==> src/rtl/pipeline_boot_ctrl_pkg.sv <==
// Shared definitions for the pipeline boot/run sequencer: state encoding and
// the data-path width and default instruction memory depth.
package pipeline_boot_ctrl_pkg;

    localparam int XLEN               = 32;
    localparam int IMEM_DEPTH_DEFAULT = 256;

    typedef enum logic [1:0] {
        ST_IDLE = 2'd0,
        ST_LOAD = 2'd1,
        ST_RUN  = 2'd2,
        ST_DONE = 2'd3
    } boot_state_e;

endpackage

==> src/rtl/pipeline_boot_ctrl.sv <==
// Boot/run sequencer: streams a program into instruction memory over a
// valid/ready handshake, then releases the core for a bounded or halted run.
module pipeline_boot_ctrl
    import pipeline_boot_ctrl_pkg::*;
#(
    parameter int IMEM_DEPTH = IMEM_DEPTH_DEFAULT,
    parameter int CYC_W      = 16,
    parameter int ADDR_STEP  = 4
) (
    input  logic              clk,
    input  logic              rst,
    input  logic              load_req,
    input  logic              word_valid,
    output logic              word_ready,
    input  logic [XLEN-1:0]   word_data,
    input  logic              word_last,
    input  logic [CYC_W-1:0]  run_cycles,
    input  logic              halt,
    output logic              start,
    output logic [XLEN-1:0]   address,
    output logic [XLEN-1:0]   instruction,
    output logic              busy,
    output logic              done,
    output logic              err,
    output logic [CYC_W-1:0]  cycle_count
);

    localparam int                CNT_W    = $clog2(IMEM_DEPTH + 1);
    localparam logic [CNT_W-1:0]  CNT_FULL = CNT_W'(IMEM_DEPTH);

    boot_state_e       state_q, state_d;
    logic [CNT_W-1:0]  word_cnt_q, word_cnt_d;
    logic              last_seen_q, last_seen_d;
    logic [CYC_W-1:0]  budget_q, budget_d;
    logic [CYC_W-1:0]  cycle_cnt_q, cycle_cnt_d;
    logic              err_q, err_d;
    logic [XLEN-1:0]   address_q, address_d;
    logic [XLEN-1:0]   instruction_q, instruction_d;

    logic              ready_c;
    logic              beat_c;
    logic              budget_hit_c;

    function automatic logic [CYC_W-1:0] sat_inc(input logic [CYC_W-1:0] v);
        if (v == {CYC_W{1'b1}}) begin
            return v;
        end
        return v + CYC_W'(1);
    endfunction

    // Once the last word is taken, ready drops so the final word is shown
    // for one cycle with start still high before the core is released.
    assign ready_c      = (state_q == ST_LOAD) && !last_seen_q && (word_cnt_q < CNT_FULL);
    assign beat_c       = word_valid && ready_c;
    assign budget_hit_c = (budget_q != '0) &&
                          (({1'b0, cycle_cnt_q} + (CYC_W + 1)'(1)) == {1'b0, budget_q});

    always_comb begin
        state_d       = state_q;
        word_cnt_d    = word_cnt_q;
        last_seen_d   = last_seen_q;
        budget_d      = budget_q;
        cycle_cnt_d   = cycle_cnt_q;
        err_d         = err_q;
        address_d     = address_q;
        instruction_d = instruction_q;

        case (state_q)
            ST_IDLE, ST_DONE: begin
                if (load_req) begin
                    budget_d    = run_cycles;
                    word_cnt_d  = '0;
                    last_seen_d = 1'b0;
                    cycle_cnt_d = '0;
                    err_d       = 1'b0;
                    state_d     = ST_LOAD;
                end
            end
            ST_LOAD: begin
                if (last_seen_q) begin
                    state_d = ST_RUN;
                end else if (beat_c) begin
                    address_d     = XLEN'(word_cnt_q) * XLEN'(ADDR_STEP);
                    instruction_d = word_data;
                    word_cnt_d    = word_cnt_q + CNT_W'(1);
                    last_seen_d   = word_last;
                end else if (word_cnt_q == CNT_FULL) begin
                    // Memory full without a last marker: abort, core never runs.
                    err_d   = 1'b1;
                    state_d = ST_DONE;
                end
            end
            ST_RUN: begin
                cycle_cnt_d = sat_inc(cycle_cnt_q);
                if (halt || budget_hit_c) begin
                    state_d = ST_DONE;
                end
            end
            default: begin
                state_d = ST_IDLE;
            end
        endcase
    end

    always_ff @(posedge clk) begin
        if (rst) begin
            state_q       <= ST_IDLE;
            word_cnt_q    <= '0;
            last_seen_q   <= 1'b0;
            budget_q      <= '0;
            cycle_cnt_q   <= '0;
            err_q         <= 1'b0;
            address_q     <= '0;
            instruction_q <= '0;
        end else begin
            state_q       <= state_d;
            word_cnt_q    <= word_cnt_d;
            last_seen_q   <= last_seen_d;
            budget_q      <= budget_d;
            cycle_cnt_q   <= cycle_cnt_d;
            err_q         <= err_d;
            address_q     <= address_d;
            instruction_q <= instruction_d;
        end
    end

    assign word_ready  = ready_c;
    assign start       = (state_q != ST_RUN);
    assign busy        = (state_q == ST_LOAD) || (state_q == ST_RUN);
    assign done        = (state_q == ST_DONE);
    assign err         = err_q;
    assign cycle_count = cycle_cnt_q;
    assign address     = address_q;
    assign instruction = instruction_q;

endmodule

==> config.mk <==
export PLATFORM = asap7
export DESIGN_NAME = pipeline_boot_ctrl
export DESIGN_NICKNAME = d
export VERILOG_FILES = /design/src/rtl/pipeline_boot_ctrl_pkg.sv /design/src/rtl/pipeline_boot_ctrl.sv
export SDC_FILE = /design/constraint.sdc
export NUM_CORES = 1
export LEC_CHECK = 0
export ABC_AREA = 1
export BUFFER_PORTS_ARGS = -buffer_cell BUFx4_ASAP7_75t_R
export CORE_ASPECT_RATIO = 1.4
export CORE_UTILIZATION = 59
export CORNER = BC
export CTS_CLUSTER_DIAMETER = 25
export CTS_CLUSTER_SIZE = 12
export DETAILED_ROUTE_END_ITERATION = 10
export PLACE_DENSITY = 0.88
export SLEW_MARGIN = 5
export SYNTH_ARGS = -nofsm -noshare
export SYNTH_HDL_FRONTEND = slang
export SYNTH_SLANG_ARGS = --single-unit
==> constraint.sdc <==
# times in ps, capacitances in fF
create_clock -name clk -period 680 [get_ports clk]
set_input_delay 102 -clock clk [delete_from_list [all_inputs] [get_ports clk]]
set_output_delay 102 -clock clk [all_outputs]
set_load 2 [all_outputs]
# --- Word level (Yosys, flattened, before mapping) ---
# Cells that the tools add are included.
totals:
  reg_bits: 86
  in_bits: 54
  out_inout_bits: 85
  elab_cells: 71
op_classes:
  n_addsub: 3
  n_lt_le_gt_ge: 1
  n_eq_ne: 16
  mux: 23
  n_bitwise: 1
  n_reduce_logical: 19
ops:
  columns: ["op", "n"]
  rows:
  - ["$mux W16", 2]
  - ["$pmux W16 S2", 1]
  - ["$mux W9", 3]
  - ["$pmux W9 S2", 1]
  - ["$add A16 B1 Y17 const B", 1]
  - ["$eq A17 B16 Y1", 1]
  - ["$add A16 B1 Y16 const B", 1]
  - ["$eq A16 B16 Y1 const B", 1]
  - ["$reduce_bool A16 Y1", 1]
  - ["$ne A2 B2 Y1 const B", 6]
  - ["$mux W2", 5]
  - ["$add A9 B1 Y9 const B", 1]
  - ["$eq A9 B9 Y1 const B", 1]
  - ["$lt A9 B9 Y1 const B", 1]
  - ["$mux W1", 8]
  - ["$reduce_and A4 Y1", 2]
  - ["$ne A3 B3 Y1 const B", 2]
  - ["$pmux W2 S3", 1]
  - ["$reduce_and A3 Y1", 2]
  - ["$reduce_and A5 Y1", 1]
  - ["$eq A2 B2 Y1 const B", 2]
  - ["$logic_and A1 B1 Y1", 4]
  - ["$pmux W1 S2", 2]
  - ["$reduce_and A2 Y1", 2]
  - ["other kinds (9)", 11]

# --- Logic depth before layout (Yosys ltp) ---
# Gate-level depths: netlist of run 1.
logic_depth:
  depth_word: 7
  depth_mapped: 13

# --- Worst setup path before layout of run 1 ---
# OpenSTA, ideal clock, no wires.
synth_timing:
  path_type: "input -> register"
  from: "input load_req"
  to: "register word_cnt_q[4]"
  setup_ps: 15.2
  arrival_time_ps: 242.1
  t_required_ps: 664.8
  slack_ps: 422.7
  stages: 10
  n_path_buf: 1
  cell_sequence: "AND3x1 -> BUFx4f -> INVx2 -> AND2x2 -> AO21x2 -> INVx3 -> AND2x4 -> NAND2x1 -> NAND2x1 -> AND3x2"
synth_between:
  elab_chain_cells: 2
synth_lines:
  columns: ["item", "line", "text"]
  rows:
  - ["start, declared", "pipeline_boot_ctrl.sv:12", "input logic load_req,"]
  - ["$ne A2 B2 Y1 (no source line)", null, null]
  - ["$reduce_and A4 Y1 (no source line)", null, null]
  - ["end signal, assigned", "pipeline_boot_ctrl.sv:117", "word_cnt_q <= word_cnt_d;"]
  - ["end, declared", "pipeline_boot_ctrl.sv:32", "logic [CNT_W-1:0] word_cnt_q, word_cnt_d;"]
# No other way between the ends.
# A chain may end at the register's enable or synchronous reset.

# --- Worst setup path in the final report of run 1 ---
layout_timing:
  from: "register state_q[0]"
  to: "register word_cnt_q[5]"
layout_between:
  elab_chain_cells: 6
  elab_cells_between_ends: 13
  classes_between: "5 x eq/ne; 1 x mux; 7 x reduce/logical"
layout_lines:
  columns: ["item", "line", "text"]
  rows:
  - ["start, declared", "pipeline_boot_ctrl.sv:31", "boot_state_e state_q, state_d;"]
  - ["start signal, assigned", "pipeline_boot_ctrl.sv:116", "state_q <= state_d;"]
  - ["$eq A2 B1 Y1", "pipeline_boot_ctrl.sv:53, pipeline_boot_ctrl.sv:68", null]
  - ["$logic_and A1 B1 Y1 (2 in series)", "pipeline_boot_ctrl.sv:53", "assign ready_c = (state_q == ST_LOAD) && !last_seen_q && (word_cnt_q < CNT_FULL);"]
  - ["$logic_and A1 B1 Y1", "pipeline_boot_ctrl.sv:54", "assign beat_c = word_valid && ready_c;"]
  - ["$ne A2 B2 Y1 (no source line)", null, null]
  - ["$reduce_and A4 Y1 (no source line)", null, null]
# Several ways; a longest one is shown, not always the timed one.

==> Implementation_results.wiki, run 1 <==
{| class="wikitable"
! Metric !! Value
|-
| Detail Placement HPWL || between 1000 and 1500 um
|-
| Area growth from synthesis to layout || 21.1%
|-
| Post-synthesis sequential area ratio || 36.5%
|-
| Cell count of the worst reg-to-reg path || 10
|-
| Hold_buf cts || 0
|-
| Largest net degree at the start of global routing || 50
|-
| Sink count of the clock tree || 86
|-
| Result of the run || finished, final reports clean
|-
| Type of the worst setup path || register to register
|-
| Final net count || 730
|-
| Leakage || 54.9 nW
|-
| Clock latency on the worst-skew pair || 48 ps
|-
| Die height || between 10 and 15 um
|-
| Avg Cell Area, Syn || approximately 0.12 um2
|-
| Number of max-cap violations || 0
|-
| Via count || 5,069
|-
| Synth Instances || about 580
|-
| Final standard cell utilization of the core || 73.8%
|-
| Average wire length per cell after detail routing || 1.89 um
|-
| Relative contribution of combinational cells to total power || 33.6%
|-
| Vias/cell || 6.56
|-
| CP endpoint kind || register
|-
| Total of cells resized after clock tree synthesis || 0
|-
| DRT Pass-1 Iters || 4
|-
| Path class of the lowest-slack min-delay path || register to register
|-
| Final hold vios || 0
|-
| Data arrival, critical path || 400 ps
|-
| Wire length of the first global-routing pass || 2310 um
|-
| H-tree lvl count || 3
|-
| Clock tree from TritonCTS || built
|-
| Most common cell after layout, fill and taps aside || BUFx4
|-
| Most frequent cells in the layout || BUFx4, OA21x2, INVx1, DFFHQNx1, NOR2x1
|-
| Slew Limit Fails || 0
|-
| GPL Wtd Cong || 0.611
|-
| Core outline area || between 100 and 150 um2
|-
| Internal power contribution || around 0.45 mW
|-
| Row cnt || 46
|-
| Number of design-rule violations left by the first detailed-router iteration || 151
|-
| Reg-to-reg setup timing slack || 321 ps
|-
| Post-synthesis async set-or-reset flop share || 0%
|-
| Switching share of power || 30.6%
|-
| Worst Hold Launch || word_cnt_q[6]$_SDFFE_PP0P_
|-
| Top achievable clock speed || between 2 and 3 GHz
|-
| Final min period || 359 ps
|-
| Distinct cell type count after synthesis || 32
|-
| Worst setup timing slack at the placement stage || about 330 ps
|-
| Die outline width || 11.1 um
|-
| Setup slack after layout || 321 ps
|-
| Drc violations || 0
|-
| Number of global-route vias before repair || 5,029
|-
| Final critical-path share of the clock period || 52.8%
|-
| Net switching power || 0.199 mW
|-
| Initial core utilization || 61.0%
|-
| Number of I/O port buffers || 115
|-
| Total track usage || 11.0%
|-
| Share of final-layout standard cells stronger than drive strength 1 || 44.5%
|-
| VDD IR-drop max || 0.00226 V
|-
| Final worst clock skew || 3.33 ps
|-
| Post-route setup TNS || 0 ps
|-
| Yosys warning count || 1
|-
| Top-Level Pins || 139
|-
| Post-Syn Area || about 70 um2
|-
| Worst flop-to-flop path startpoint || state_q[0]$_SDFFE_PP0P_
|-
| Worst Tran Pin Value || 139 ps
|-
| Count of antenna-violating nets left after detailed routing || 0
|-
| Routed wire length || 1460 um
|-
| Setup repair after global routing missed its margin || no
|-
| Register bit total from synthesis || 86
|-
| Worst hold path endpoint || word_cnt_q[6]$_SDFFE_PP0P_
|-
| Master cell of the clock root buffer || BUFx4
|-
| Final setup violation count || 0
|-
| CP startpoint kind || register
|-
| Antenna Cells || 0
|-
| Largest fanout of any net on the critical path || 42
|-
| Hold Path Depth || 1
|-
| Reg-to-reg endpoint || word_cnt_q[5]$_SDFFE_PP0P_
|-
| Grt total ovfl || 0
|-
| Sequential cell fraction of total power || 38.9%
|-
| Number of buffers between clock root and the deepest sink || 2
|-
| Most used flip-flop cell after synthesis || DFFHQNx1
|-
| Die area || between 150 and 200 um2
|-
| TritonCTS buffer count || 9
|-
| Buffer count from post-CTS setup fixing || 0
|-
| Post-CTS clock slew at the launch and capture registers of the worst setup and hold paths || 21 ps
|-
| Required time worst endpoint || 721 ps
|-
| Clk pwr share || approximately 28%
|-
| Normalized max-slew margin || about 57%
|-
| Cell Pwr Density || 7830 nW/um2
|}
==> cell usage after synthesis, types with 2 or more instances <==
library cell  instances  area share, %
AO32x1               16            2.7
BUFx6f                3           0.64
XOR2x2                3           0.70
OA211x2               4           0.68
NOR2x2                5            1.1
AO21x1                7           0.89
AND2x2               28            3.6
OA21x2              112             17
AND3x1                9            1.1
INVx4                 2           0.25
NOR3x1                4           0.93
OR2x2                 2           0.25
INVx2                 4           0.34
INVx1                95            6.0
DFFHQNx1             86             37
NOR2x1               45            5.7
XNOR2x2               2           0.47
AOI21x1              16            2.7
NAND2x2               3           0.64
AND4x1                5           0.74
AND2x4                3           0.64
NAND3x1              12            2.8
OAI21x1              21            3.6
BUFx2                43            4.6
NAND2x1              38            4.8
==> flip-flops by register name, summed over array words and instances, names as in the netlist <==
signal       flops
instruction     32
word_cnt_q       9
budget_q        16
last_seen_q      1
err              1
address          9
cycle_count     16
state_q          2
==> how the worst max path moves through the flow <==
| stage | slack (ps) | endpoint | startpoint | depth (start not counted) |
|---|---|---|---|---|
| floorplan | 423 | word_cnt_q[4]$_SDFFE_PP0P_ | load_req | 10 |
| global placement | 332 | word_cnt_q[4]$_SDFFE_PP0P_ | load_req | 10 |
| detailed placement | 328 | word_cnt_q[4]$_SDFFE_PP0P_ | load_req | 10 |
| CTS | 334 | word_cnt_q[5]$_SDFFE_PP0P_ | state_q[0]$_SDFFE_PP0P_ | 10 |
| global route | 308 | word_cnt_q[5]$_SDFFE_PP0P_ | state_q[0]$_SDFFE_PP0P_ | 10 |
| finish | 321 | word_cnt_q[5]$_SDFFE_PP0P_ | state_q[0]$_SDFFE_PP0P_ | 10 |
==> logic make-up (layout without fill, tap and decap cells) <==
logic type             Yosys count  count (layout)  share of synthesized area (%)
AO/OA/AOI/OAI                  177             177                           27.4
AND/OR/NAND/NOR                156             156                           22.7
flip-flops                      86              86                           36.5
buffers and inverters          150             234                           12.2
XOR/XNOR                         5               5                           1.17
other                            1              23                         0.0637
==> worst max-delay path, stage by stage, from the launching register on <==
cell and delay [ps]:
DFFHQNx1 68, NOR2x1 31, NAND2x1 25, NOR2x2 14
AND2x4 32, INVx2 59, AO21x2 35, INVx3 11
NAND2x1 15, OR2x2 19, AND3x1 18
==> metal layers <==
metal | share of wire, % | wire, um | global-route usage, % | vias up
M7 | 0 | 0 | 0 | -
M6 | 0 | 0 | 0 | 0
M5 | 5.6 | 82 | 4.43 | 0
M4 | 11 | 157 | 4.97 | 86
M3 | 53 | 776 | 24.6 | 327
M2 | 31 | 447 | 19.3 | 2648
M1 | - | - | - | 2008
==> final cells by class <==
type / count / area (um2)
clock buffer: 14 / 2.58
clock inverter: 2 / 0.233
fill: 553 / 29.5
inverter: 102 / 4.64
multi-input combinational: 338 / 35.2
sequential: 86 / 25.1
tap: 92 / 2.68
tie: 23 / 1.01
timing repair buffer: 116 / 11.8
==> metrics by stage <==
step	hold slack, ps	std cells	power [mW]	area [um2]
floorplan	37.0	597	0.433	69.7
global placement	38.8	757	0.477	80.4
detailed placement	39.6	757	0.479	80.4
CTS	41.3	773	0.652	83.2
global route	42.5	773	0.668	83.2
finish	41.3	773	0.652	83.2
==> power groups by stage <==
stage / logic, mW / clock network (mW) / registers (mW)
CTS: 0.219 / 0.179 / 0.254
global placement: 0.216 / 0 / 0.261
floorplan: 0.177 / 0 / 0.256
global route: 0.228 / 0.185 / 0.255
detailed placement: 0.218 / 0 / 0.261
finish: 0.219 / 0.179 / 0.253
Note: power is estimated with default switching activity, not from simulation.
==> inputs of run 2 (changes only) <==
--- a/config.mk
+++ b/config.mk
@@ -5,15 +5,15 @@
 export SDC_FILE = /design/constraint.sdc
 export NUM_CORES = 1
 export LEC_CHECK = 0
-export ABC_AREA = 1
+export ABC_AREA = 0
 export BUFFER_PORTS_ARGS = -buffer_cell BUFx4_ASAP7_75t_R
 export CORE_ASPECT_RATIO = 1.4
-export CORE_UTILIZATION = 59
+export CORE_UTILIZATION = 54
 export CORNER = BC
 export CTS_CLUSTER_DIAMETER = 25
 export CTS_CLUSTER_SIZE = 12
 export DETAILED_ROUTE_END_ITERATION = 10
-export PLACE_DENSITY = 0.88
+export PLACE_DENSITY = 0.82
 export SLEW_MARGIN = 5
 export SYNTH_ARGS = -nofsm -noshare
 export SYNTH_HDL_FRONTEND = slang
==> constraint.sdc (replaced) <==
# times in ps, capacitances in fF
create_clock -name clk -period 380 [get_ports clk]
set_input_delay 57 -clock clk [delete_from_list [all_inputs] [get_ports clk]]
set_output_delay 57 -clock clk [all_outputs]
set_load 2 [all_outputs]
==> run 2 against run 1 <==
  * Cell count down 8.4%
  * Register-to-register slack lost 220 ps
  * Via count shrank 6.1%
  * Fmax is 28% higher
==> Implementation_results.wiki, run 2 <==
{| class="wikitable"
! Metric !! Value
|-
| Post-synthesis sequential area ratio || 39.4%
|-
| GPL Wtd Cong || 0.538
|-
| CP startpoint kind || register
|-
| Core outline area || 116 um2
|-
| Count of antenna-violating nets left after detailed routing || 0
|-
| Avg Cell Area, Syn || 0.125 um2
|-
| TritonCTS buffer count || 9
|-
| Worst Tran Pin Value || 153 ps
|-
| Total buffers and inverters traversed by the critical path || 0
|-
| Post-synthesis async set-or-reset flop share || 0%
|-
| Routed wire length || 1390 um
|-
| Number of I/O port buffers || 115
|-
| Via count || around 4,800
|-
| Distinct cell type count after synthesis || 38
|-
| Number of max-cap violations || 0
|-
| Routing usage on M3 || 22.0%
|-
| Die area || 166 um2
|-
| Most frequent cell after synthesis || DFFHQNx1
|-
| Top-Level Pins || 139
|-
| Data arrival, critical path || around 320 ps
|-
| Drc violations || 0
|-
| Clock latency on the worst-skew pair || 48 ps
|-
| Number of global-route vias before repair || 4,616
|-
| Yosys warning count || 1
|-
| Required time worst endpoint || roughly 420 ps
|-
| Master cell of the clock root buffer || BUFx4
|-
| Final worst clock skew || 3.19 ps
|-
| Register bit total from synthesis || 86
|-
| Clock tree from TritonCTS || built
|-
| Antenna Cells || 0
|-
| Synth top area cells || DFFHQNx1, OA211x2, BUFx2
|-
| Post-CTS clock slew at the launch and capture registers of the worst setup and hold paths || 21 ps
|-
| Buffer count from post-CTS setup fixing || 0
|-
| Type of the worst setup path || register to register
|-
| Most used flip-flop cell after synthesis || DFFHQNx1
|-
| Hold_buf cts || 0
|-
| Tot Pwr || around 1.5 mW
|-
| Post-synthesis share of cell area spent on full adders, half adders and majority gates || 0%
|-
| Slew Limit Fails || 0
|-
| Detail Placement HPWL || 1070 um
|-
| Synthesized-area fraction occupied by xor and xnor cells || 5.06%
|-
| Final setup violation count || 0
|-
| Post-Syn Area || 63.7 um2
|-
| Leakage || 53.4 nW
|-
| M2 routing resource usage after global routing || 19.7%
|-
| Cell type contributing the most total cell area after synthesis || DFFHQNx1
|-
| Area growth from synthesis to layout || 23.3%
|-
| Average wire length per cell after detail routing || 1.97 um
|-
| Leading cell types by count after synthesis || DFFHQNx1, INVx1, OA211x2
|-
| Largest fanout of any net on the critical path || 8
|-
| Master of the slowest instance on the critical path || DFFHQNx1
|-
| Wire length of the first global-routing pass || 2190 um
|-
| Initial core utilization || between 50% and 60%
|-
| Top achievable clock speed || approximately 3.6 GHz
|-
| Largest net degree at the start of global routing || 39
|-
| Vias/cell || between 6 and 7
|-
| Normalized max-slew margin || a little over half
|-
| Worst-path cell chain || OR3x2 > OR5x2 > OR5x1 > XNOR2x1 > AND4x1 > AND5x1 > OA21x2
|-
| Post-route setup TNS || 0 ps
|-
| VDD IR-drop max || 0.00636 V
|-
| Cell Pwr Density || 18,900 nW/um2
|-
| Path class of the lowest-slack min-delay path || primary input to register
|-
| Die outline width || 11.2 um
|-
| Most congested layer reported by global routing || M3
|-
| Final net count || 663
|-
| Total track usage || 10.2%
|-
| M4 wirelength from detailed routing || 143 um
|-
| Row cnt || 47
|-
| M3 wirelength from detailed routing || 713 um
|-
| Sink count of the clock tree || 86
|-
| Gate family responsible for the most delay along the worst path || simple AND/OR/NAND/NOR gates
|-
| Total of cells resized after clock tree synthesis || 0
|-
| WL M2 || 454 um
|-
| Dominant combinational cell family by area after synthesis || simple AND/OR/NAND/NOR gates
|-
| Final hold vios || 0
|-
| Final min period || between 200 and 300 ps
|-
| CP endpoint kind || register
|-
| Most frequent cells in the layout || BUFx4, DFFHQNx1, INVx1, OA211x2, OR2x2
|-
| Number of buffers between clock root and the deepest sink || 2
|-
| DRT Pass-1 Iters || 4
|-
| Die height || 14.9 um
|-
| Synth Instances || 509
|-
| M4 Resource Use GR || 3.33%
|-
| H-tree lvl count || 3
|-
| Reg-to-reg setup timing slack || 99 ps
|-
| Share of the synthesized area in the top cell type || 39.4%
|-
| Share of final-layout standard cells stronger than drive strength 1 || 48.0%
|-
| Synthesized-area fraction occupied by ao, oa, aoi and oai cells || about 20%
|-
| Result of the run || finished, final reports clean
|-
| Grt total ovfl || 0
|-
| Number of design-rule violations left by the first detailed-router iteration || 114
|-
| Final critical-path share of the clock period || 74.0%
|-
| Post-synthesis simple-gate area fraction || 23.8%
|-
| Most common cell after layout, fill and taps aside || BUFx4
|-
| Flip-flop count of the largest register, all copies and words added || 32
|-
| Setup repair after global routing missed its margin || no
|-
| Critical Path Max Stage Delay || 59 ps
|}
[run 2: logic make-up (layout without fill, tap and decap cells)]
kind of cell | count (synthesis) | count (layout)
other | 1 | 23
and+or+nand+nor | 164 | 164
xor gates and xnor gates | 20 | 20
buffers and inverters | 126 | 209
AOI/OAI and AO/OA | 112 | 112
DFF | 86 | 86
[run 2: worst reg2reg max path, stage by stage, from the launching register on]
cell,delay (ps)
DFFHQNx1,59
OR3x2,40
OR5x2,50
OR5x1,46
XNOR2x1,13
AND4x1,23
AND5x1,28
OA21x2,16
[run 2: through the flow]
| step | util, % | instances | setup slack, ps | hold slack [ps] | cell area (um2) |
|---|---|---|---|---|---|
| detailed placement | 65.2 | 692 | 99.9 | 42.2 | 75.5 |
| global placement | 65.2 | 692 | 103 | 42.2 | 75.5 |
| floorplan | - | 531 | 119 | 40.2 | 64.7 |
| global route | 67.8 | 708 | 94.2 | 25.0 | 78.5 |
| CTS | 67.8 | 708 | 101 | 27.3 | 78.5 |
| finish | 67.8 | 708 | 98.9 | 27.1 | 78.5 |
[run 2: report_power, final]
part	internal, mW	leakage [nW]	switching, mW
clock	0.223	2.87	0.124
combinational	0.324	36.5	0.276
sequential	0.476	14.1	0.0592
[run 2: area by class of cell]
class	instances	area, um2
tie cells	23	1.01
flip-flops and latches	86	25.1
clock buffers	16	3.09
repair buffers	120	12.2
inverters	73	3.19
well taps	94	2.74
fillers	629	37.3
multi-input cells	296	31.3
[run 2: worst paths after layout]
check	startpoint	end	cells past startpoint
setup / recovery	cycle_count[0]$_SDFFE_PP0P_	state_q[0]$_SDFFE_PP0P_	7
hold / removal	word_last	last_seen_q$_SDFFE_PP0P_	2
setup reg to reg	cycle_count[0]$_SDFFE_PP0P_	state_q[0]$_SDFFE_PP0P_	7
hold reg to reg	address[10]$_SDFFE_PP0P_	address[10]$_SDFFE_PP0P_	2
[run 2: layer usage]
metal  vias up  share of wire (%)
M7           -                  0
M6           0                  0
M5           0                5.7
M4          91                 10
M3         313                 51
M2        2490                 33
M1        1864                  -
==> inputs of run 3 (changes only) <==
==> constraint.sdc (replaced) <==
# times in ps, capacitances in fF
create_clock -name clk -period 259 [get_ports clk]
set_input_delay 38.85 -clock clk [delete_from_list [all_inputs] [get_ports clk]]
set_output_delay 38.85 -clock clk [all_outputs]
set_load 2 [all_outputs]
==> run 3 against run 2 <==
  * Sequential power is 45% higher
  * Setup slack worse by 88 ps
  * Sequential share of layout area increased by 0.11 points
  * Critical path depth increased by 1
  * Critical path type unchanged
  * Utilization is 0.19 points lower
  * Clock power is 9.5% lower
  * Non-clock buffer count rose by 12
  * Die area unchanged
==> Implementation_results.wiki, run 3 (same netlist as run 2, synthesis figures left out) <==
{| class="wikitable"
! Metric !! Value
|-
| Grt total ovfl || 0
|-
| Data arrival, critical path || slightly below 300 ps
|-
| Largest net degree at the start of global routing || 45
|-
| CP endpoint kind || register
|-
| Flip-flop count of the largest register, all copies and words added || 32
|-
| Internal power contribution || 1.32 mW
|-
| Total non-filler cell area in the finished layout || 78.3 um2
|-
| Routed wire length || 1390 um
|-
| Switching share of power || 33.8%
|-
| Net switching power || around 0.67 mW
|-
| Hold Path Depth || 2
|-
| Relative contribution of combinational cells to total power || 45.4%
|-
| Final setup violation count || 0
|-
| Average wire length per cell after detail routing || 1.93 um
|-
| Master cell of the clock root buffer || BUFx4
|-
| Top achievable clock speed || ~4.0 GHz
|-
| Sequential cell fraction of total power || 38.9%
|-
| Final critical-path share of the clock period || a little over nine tenths
|-
| Number of design-rule violations left by the first detailed-router iteration || 142
|-
| DRT Pass-1 Iters || 3
|-
| Core outline area || 116 um2
|-
| Detail Placement HPWL || 1090 um
|-
| Total track usage || 10.1%
|-
| Leakage || 53.7 nW
|-
| Final hold vios || 0
|-
| Worst hold path endpoint || cycle_count[1]$_SDFFE_PP0P_
|-
| Number of global-route vias before repair || 4,606
|-
| Hold_buf cts || 0
|-
| Path class of the lowest-slack min-delay path || primary input to register
|-
| Normalized max-slew margin || 70.9%
|-
| Final worst clock skew || 3.15 ps
|-
| Sink count of the clock tree || 86
|-
| Setup repair after global routing missed its margin || no
|-
| Share of final-layout standard cells stronger than drive strength 1 || ~49%
|-
| Drc violations || 0
|-
| CP startpoint kind || register
|-
| Number of max-cap violations || 0
|-
| Die height || approximately 15 um
|-
| Initial core utilization || 55.0%
|-
| Reg-to-reg endpoint || state_q[0]$_SDFFE_PP0P_
|-
| Area growth from synthesis to layout || 23.0%
|-
| Cell count of the worst reg-to-reg path || 8
|-
| Final net count || 675
|-
| Required time worst endpoint || 299 ps
|-
| Most common cell after layout, fill and taps aside || BUFx4
|-
| Number of buffers between clock root and the deepest sink || 2
|-
| Tot Pwr || 2.00 mW
|-
| Worst Hold Launch || rst
|-
| H-tree lvl count || 3
|-
| Clock latency on the worst-skew pair || 48 ps
|-
| Top-Level Pins || 139
|-
| Die outline width || 11.2 um
|-
| Largest fanout of any net on the critical path || 6
|-
| Clk pwr share || 15.7%
|-
| Antenna Cells || 0
|-
| Total of cells resized after clock tree synthesis || 0
|-
| Placement-stage cell area || 76.6 um2
|-
| Dpl cells || 704
|-
| Vias/cell || 6.71
|-
| TritonCTS buffer count || 9
|-
| Count of antenna-violating nets left after detailed routing || 0
|-
| Worst flop-to-flop path startpoint || cycle_count[3]$_SDFFE_PP0P_
|-
| Final min period || 249 ps
|-
| GPL Wtd Cong || between 0.5 and 0.6
|-
| Die area || 166 um2
|-
| Wire length of the first global-routing pass || 2170 um
|-
| Clock tree from TritonCTS || built
|-
| Post-route setup TNS || 0 ps
|-
| Result of the run || finished, final reports clean
|-
| Cell Pwr Density || approximately 25,000 nW/um2
|-
| Most frequent cells in the layout || BUFx4, DFFHQNx1, INVx1, OA211x2, OR2x2
|-
| Number of I/O port buffers || 115
|-
| Final cell count without fillers || 720
|-
| Type of the worst setup path || register to register
|-
| Via count || just under 5,000
|-
| Buffer count from post-CTS setup fixing || 0
|-
| Slew Limit Fails || 0
|-
| Reg-to-reg setup timing slack || about 10 ps
|-
| VDD IR-drop max || 0.00678 V
|-
| Worst Tran Pin Value || between 90 and 100 ps
|-
| Post-CTS clock slew at the launch and capture registers of the worst setup and hold paths || 20 ps
|-
| Row cnt || between 40 and 50
|-
| Worst setup startpoint || cycle_count[3]$_SDFFE_PP0P_
|}
==> run 3: area by class of cell <==
type / count / area [um2]
inverters: 73 / 3.19
clock inverters: 4 / 0.350
clock buffers: 12 / 1.34
fillers: 628 / 37.5
flip-flops and latches: 86 / 25.1
multi-input cells: 296 / 31.3
tie cells: 23 / 1.01
well taps: 94 / 2.74
repair buffers: 132 / 13.3
==> run 3: per-layer routing <==
metal / routed length (um) / global-route usage [%]
M5: 88 / 4.69
M7: 0 / 0
M3: 698 / 21.2
M2: 472 / 20.1
M6: 0 / 0
M4: 128 / 2.82
==> run 3: worst max-delay path by stage <==
stage,to,slack (ps),cells past startpoint
detailed placement,state_q[0]$_SDFFE_PP0P_,10,8
floorplan,state_q[0]$_SDFFE_PP0P_,0.5,7
CTS,state_q[0]$_SDFFE_PP0P_,12,8
finish,state_q[0]$_SDFFE_PP0P_,10,8
global placement,state_q[0]$_SDFFE_PP0P_,13,8
global route,state_q[0]$_SDFFE_PP0P_,7,8
==> run 3: power by group through the flow <==
| stage | clock, mW | sequential [mW] | combinational [mW] |
|---|---|---|---|
| final | 0.314 | 0.776 | 0.907 |
| after global placement | 0 | 0.796 | 0.895 |
| after detailed placement | 0 | 0.797 | 0.905 |
| after global routing | 0.326 | 0.782 | 0.943 |
| after CTS | 0.314 | 0.776 | 0.908 |
| after floorplan | 0 | 0.777 | 0.700 |
==> run 3: worst max-delay path, stage by stage, from the launching register on <==
cell	delay, ps
DFFHQNx2	44
OR3x1	28
OR5x2	41
BUFx3	18
OR4x2	40
NOR2x1	10
AO21x1	12
AND5x1	30
OA21x2	16
==> run 3: per-stage QoR <==
stage	hold slack, ps	utilization (%)	setup WS [ps]
finish	9.47	67.6	10.4
floorplan	34.1	-	0.499
CTS	9.37	67.6	12.2
global route	9.07	67.6	6.65
detailed placement	41.8	66.2	10.1
global placement	41.7	66.2	12.7
